$ cat config.mk
export PLATFORM = ihp-sg13g2
export DESIGN_NAME = lane_collector
export DESIGN_NICKNAME = d
export VERILOG_FILES = /design/src/rtl/lane_collector.sv
export SDC_FILE = /design/constraint.sdc
export NUM_CORES = 2
export LEC_CHECK = 0
export BUFFER_PORTS_ARGS = -buffer_cell sg13g2_buf_2
export CAP_MARGIN = 20
export CORE_MARGIN = 18
export CORE_UTILIZATION = 62
export DETAILED_ROUTE_END_ITERATION = 8
export PLACE_DENSITY = 0.8
export SYNTH_ARGS = -nofsm -noshare
export SYNTH_HDL_FRONTEND = slang
export SYNTH_SLANG_ARGS = --single-unit
$ cat constraint.sdc
create_clock -name clk -period 1.57 [get_ports clk]
set_clock_uncertainty 0.05 [all_clocks]
set_input_delay 0.314 -clock clk [delete_from_list [all_inputs] [get_ports clk]]
set_output_delay 0.314 -clock clk [all_outputs]
set_load 0.1 [all_outputs]
$ cat src/rtl/lane_collector.sv
// lane_collector: gathers the 64 finished 25-bit state slices streamed out by the
// encoder, transposes them slice-major -> lane-major in a 25x64 buffer, and emits the
// 25 lanes over a valid/ready handshake.
//
// Ports:
//   clk        rising-edge clock
//   rst        asynchronous active-low reset
//   clr        synchronous abort back to IDLE, buffered data discarded
//   sliceIn    slice data, slices delivered in order 0..NUM_SLICES-1
//   sliceValid sliceIn carries a valid slice
//   sliceReady block can accept a slice (low only while draining)
//   laneOut    current lane (zero when no lane is valid)
//   laneIdx    index of the lane on laneOut
//   laneValid  laneOut/laneIdx are valid
//   laneReady  consumer accepts the lane
//   done       one-cycle pulse after the last lane is accepted
module lane_collector #(
    parameter int unsigned SLICE_W    = 25,
    parameter int unsigned NUM_SLICES = 64
) (
    input  logic                  clk,
    input  logic                  rst,
    input  logic                  clr,
    input  logic [SLICE_W-1:0]    sliceIn,
    input  logic                  sliceValid,
    output logic                  sliceReady,
    output logic [NUM_SLICES-1:0] laneOut,
    output logic [4:0]            laneIdx,
    output logic                  laneValid,
    input  logic                  laneReady,
    output logic                  done
);

    localparam int unsigned CntW = $clog2(NUM_SLICES);

    typedef enum logic [1:0] {
        StIdle    = 2'd0,
        StCollect = 2'd1,
        StDrain   = 2'd2
    } state_e;

    state_e                state;
    logic [CntW-1:0]       cnt;
    logic [NUM_SLICES-1:0] buffer [SLICE_W];

    always_ff @(posedge clk or negedge rst) begin
        if (!rst) begin
            state   <= StIdle;
            cnt     <= '0;
            laneIdx <= '0;
            done    <= 1'b0;
            for (int i = 0; i < SLICE_W; i++) begin
                buffer[i] <= '0;
            end
        end else begin
            done <= 1'b0;
            if (clr) begin
                // Buffer is left as is: every column is rewritten before the next drain.
                state   <= StIdle;
                cnt     <= '0;
                laneIdx <= '0;
            end else begin
                case (state)
                    StIdle, StCollect: begin
                        // cnt is 0 in IDLE, so the first slice lands in column 0.
                        if (sliceValid) begin
                            for (int i = 0; i < SLICE_W; i++) begin
                                buffer[i][cnt] <= sliceIn[i];
                            end
                            if (cnt == CntW'(NUM_SLICES - 1)) begin
                                cnt   <= '0;
                                state <= StDrain;
                            end else begin
                                cnt   <= cnt + 1'b1;
                                state <= StCollect;
                            end
                        end
                    end
                    StDrain: begin
                        if (laneReady) begin
                            if (laneIdx == 5'(SLICE_W - 1)) begin
                                laneIdx <= '0;
                                done    <= 1'b1;
                                state   <= StIdle;
                            end else begin
                                laneIdx <= laneIdx + 1'b1;
                            end
                        end
                    end
                    default: begin
                        state   <= StIdle;
                        cnt     <= '0;
                        laneIdx <= '0;
                    end
                endcase
            end
        end
    end

    always_comb begin
        sliceReady = (state != StDrain);
        laneValid  = (state == StDrain);
        laneOut    = laneValid ? buffer[laneIdx] : '0;
    end

endmodule
==> results.yml <==
outcome:
  status: "finished, violations left"
  violations: "max-fanout violations, negative setup slack"
sta:
  fin_ws_ns: -0.941
  hold_viol: 0
  fin_crit_sh_pct: 160
  rsz0062_at_grt: "true"
  drv_fanout: 1
  max_clock_freq_mhz: 398
  final-setup-viol-count: 298
  slew_violations: 0
  worst_pin_slew_ns: 0.577
  relSlewSlack_pct: 77.0
  setup_tns_ns: -54.49
  period_needed_ns: 2.51
place:
  io_buffers: 101
  dp_hpwl_mm: 226
  post-place-ws_ns: -0.512
  gpl.final_weighted_congestion: 0.489
  numPlacedInstances: 6387
synth:
  synth_top_area_cell: "dfrbpq_1"
  yosysSeqAreaShare_pct: 57.3
  ys.flop_type: "dfrbpq_1"
  synth_top_area_share_pct: 57.3
  synth_cell_types: 37
  yosysWarnings: 1
  synth_nets: 5355
  ys_ff_latch: 1614
  syn_inst: 5325
  synthTopCellsByArea: "dfrbpq_1, mux2_1, mux4_1"
  syn_avg_cell_area_sq_um: 25.9
  synth.cell_area_sq_um: 138000
finish:
  drive_above_1_share_pct: 22.7
  areaGrowthSynthToFinish_pct: 23.7
  diodes: 0
  stdcell_count: 6761
  nets: 6782
power:
  total_power_mw: 97.6
  vdd_drop_max_v: 0.0140
  power_density_nw_per_um2: 571
  p_leak_nw: 5130
clocking:
  cts-root-buf: "buf_16"
  clkTransAtPathRegs_ns: 0.03
  cts_max_level: 5
  cts_buffers: 251
  insertion_delay_ns: 0.44
  clock-sinks: 1614
  cts_buffer_depth: 4
  cts_tree: "built"
drt:
  metal3_length_mm: 151
  drt_iter0_drc: 4804
  drc_errors: 0
  wl_metal4_mm: 29.0
  drt-metal2-wl_mm: 166
  antenna_left: 0
  dr.pass1.iters: 5
  via_count: 54076
  routed_via_density: 8.00
  wl_per_cell_microns: 51.4
  finalWirelength_mm: 347
worst_setup_path:
  worstSetupStartpointType: "flip-flop"
  path_class: "flip-flop to primary output"
  cp.arrival_ns: 2.15
  cp_max_fo: 8
  cp.required_ns: 1.21
  end_kind: "primary output"
global_routing:
  grt_pass1_vias: 54007
  antenna_found_initial: 1
  grt_first_pass_wirelength_mm: 477
  grt_max_degree: 17
  grt_usage_pct: 16.1
  overflow: 0
die:
  dieArea_sq_um: 258000
  fp.dieH_microns: 508
  taps: 0
  initial_core_util_pct: 62.5
  io_pins: 102
  coreArea_sq_um: 221000
  rows: 124
  fp.dieW_microns: 508
job:
  maxCapViolCount: 0
worst_hold_path:
  min-delay-path-class: "primary input to flip-flop"
through the flow:
stage	area [sq um]	utilization [%]	hold slack [ns]
after floorplan	139000	-	0.247
after global placement	155000	70.0	0.256
after detailed placement	155000	70.0	0.257
after CTS	169000	76.6	0.00875
after global routing	171000	77.3	0.0161
final	171000	77.3	0.111
flip-flops by register name, indices dropped and copies added, names as in the netlist:
| name | flops |
|---|---|
| laneIdx | 5 |
| buffer | 1600 |
| done | 1 |
| cnt | 6 |
| state | 2 |
cells in the mapped netlist, drive strengths merged (48+ instances only):
cell    number
nor2        65
o21ai      352
nand2b     288
a22oi       65
nand2       55
buf        601
nand3       73
a221oi      98
or2         48
a21oi       71
mux4       250
dfrbpq    1614
and2        67
mux2      1624
worst max-delay path, stage by stage (launching register included):
cell and delay [ns]:
dfrbpq_2 0.27, buf_16 0.12, buf_1 0.12, buf_16 0.12, buf_16 0.08, buf_1 0.08, buf_1 0.13, mux4_1 0.19
and2_1 0.10, a221oi_1 0.13, o21ai_1 0.20, buf_16 0.14
power breakdown:
group | internal [mW] | total [mW] | switching [mW]
Combinational | 1.27 | 3.17 | 1.89
Clock | 24.2 | 37.0 | 12.8
Sequential | 57.0 | 57.5 | 0.422
Total | 82.5 | 97.6 | 15.1
path summary, 6_finish.rpt:
kind                                   start           end  slack (ns)  depth (start not counted)
worst min-delay path             sliceIn[21]   buffer[209]        0.11                          2
max in group asynchronous                rst   buffer[232]        0.04                          7
worst max-delay path              laneIdx[1]   laneOut[58]       -0.94                         11
worst max register to register      state[1]   buffer[607]       -0.11                         10
min in group asynchronous                rst  buffer[1343]        0.20                          2
worst min register to register  buffer[1142]  buffer[1142]        0.26                          1
cells in the final DEF, fill, tap and decap left out, types with 3 or more instances in the layout:
| cell | synthesis | layout |
|---|---|---|
| buf_4 | 103 | 164 |
| nor2_2 | 13 | 32 |
| buf_8 | 142 | 436 |
| mux4_1 | 250 | 250 |
| dfrbpq_1 | 1614 | 1607 |
| o21ai_1 | 352 | 352 |
| and2_2 | 0 | 4 |
| nand2b_1 | 286 | 284 |
| buf_2 | 121 | 392 |
| a21o_1 | 6 | 4 |
| buf_1 | 220 | 601 |
| nor3_2 | 1 | 5 |
| nand2b_2 | 2 | 4 |
| nor2_1 | 52 | 33 |
| or2_1 | 48 | 48 |
| inv_1 | 5 | 5 |
| a21oi_2 | 1 | 25 |
| a221oi_1 | 98 | 98 |
| nand2_1 | 54 | 49 |
| and2_1 | 67 | 63 |
| nor2b_2 | 2 | 7 |
| mux2_1 | 1624 | 1624 |
| nand2_2 | 1 | 6 |
| nand3b_1 | 3 | 3 |
| a21oi_1 | 70 | 46 |
| nor2b_1 | 16 | 11 |
| nand3_1 | 73 | 73 |
| xor2_1 | 3 | 3 |
| dfrbpq_2 | 0 | 7 |
| buf_16 | 15 | 442 |
| a22oi_1 | 65 | 65 |
repair_timing:
item | in CTS | in global routing
hold endpoints to repair | 1 | 0
setup endpoints to repair | 163 | 1087
hold buffers | 1 | 0
pin swaps | 92 | 107
gates resized for setup | 223 | 163
setup buffers | 67 | 84
cells by family (layout without fill, tap and decap cells):
| group | Yosys count | after routing | share of synthesized area (%) |
|---|---|---|---|
| mux | 1874 | 1874 | 28.2 |
| simple gates | 632 | 632 | 4.09 |
| flops | 1614 | 1614 | 57.3 |
| xor+xnor | 5 | 5 | 0.0526 |
| buf+inv | 608 | 2044 | 5.99 |
| compound gates | 592 | 592 | 4.38 |
final cells by class:
type / instances / area [sq um]
clock buffer: 261 / 11800
sequential: 1614 / 79100
multi-input combinational: 3103 / 51100
timing repair buffer: 1775 / 28800
inverter: 7 / 72.6
clock inverter: 1 / 7.26
fill: 6502 / 50100
per-layer routing:
layer / GRT usage [%] / vias up / part of all wire (%)
Metal4: 1.35 / 96 / 8.3
Metal2: 38.2 / 26995 / 48
Metal3: 26.1 / 3196 / 44
Metal5: 0.111 / - / 0.30
Metal1: - / 23789 / -
Power figures use the tool's default switching activity.
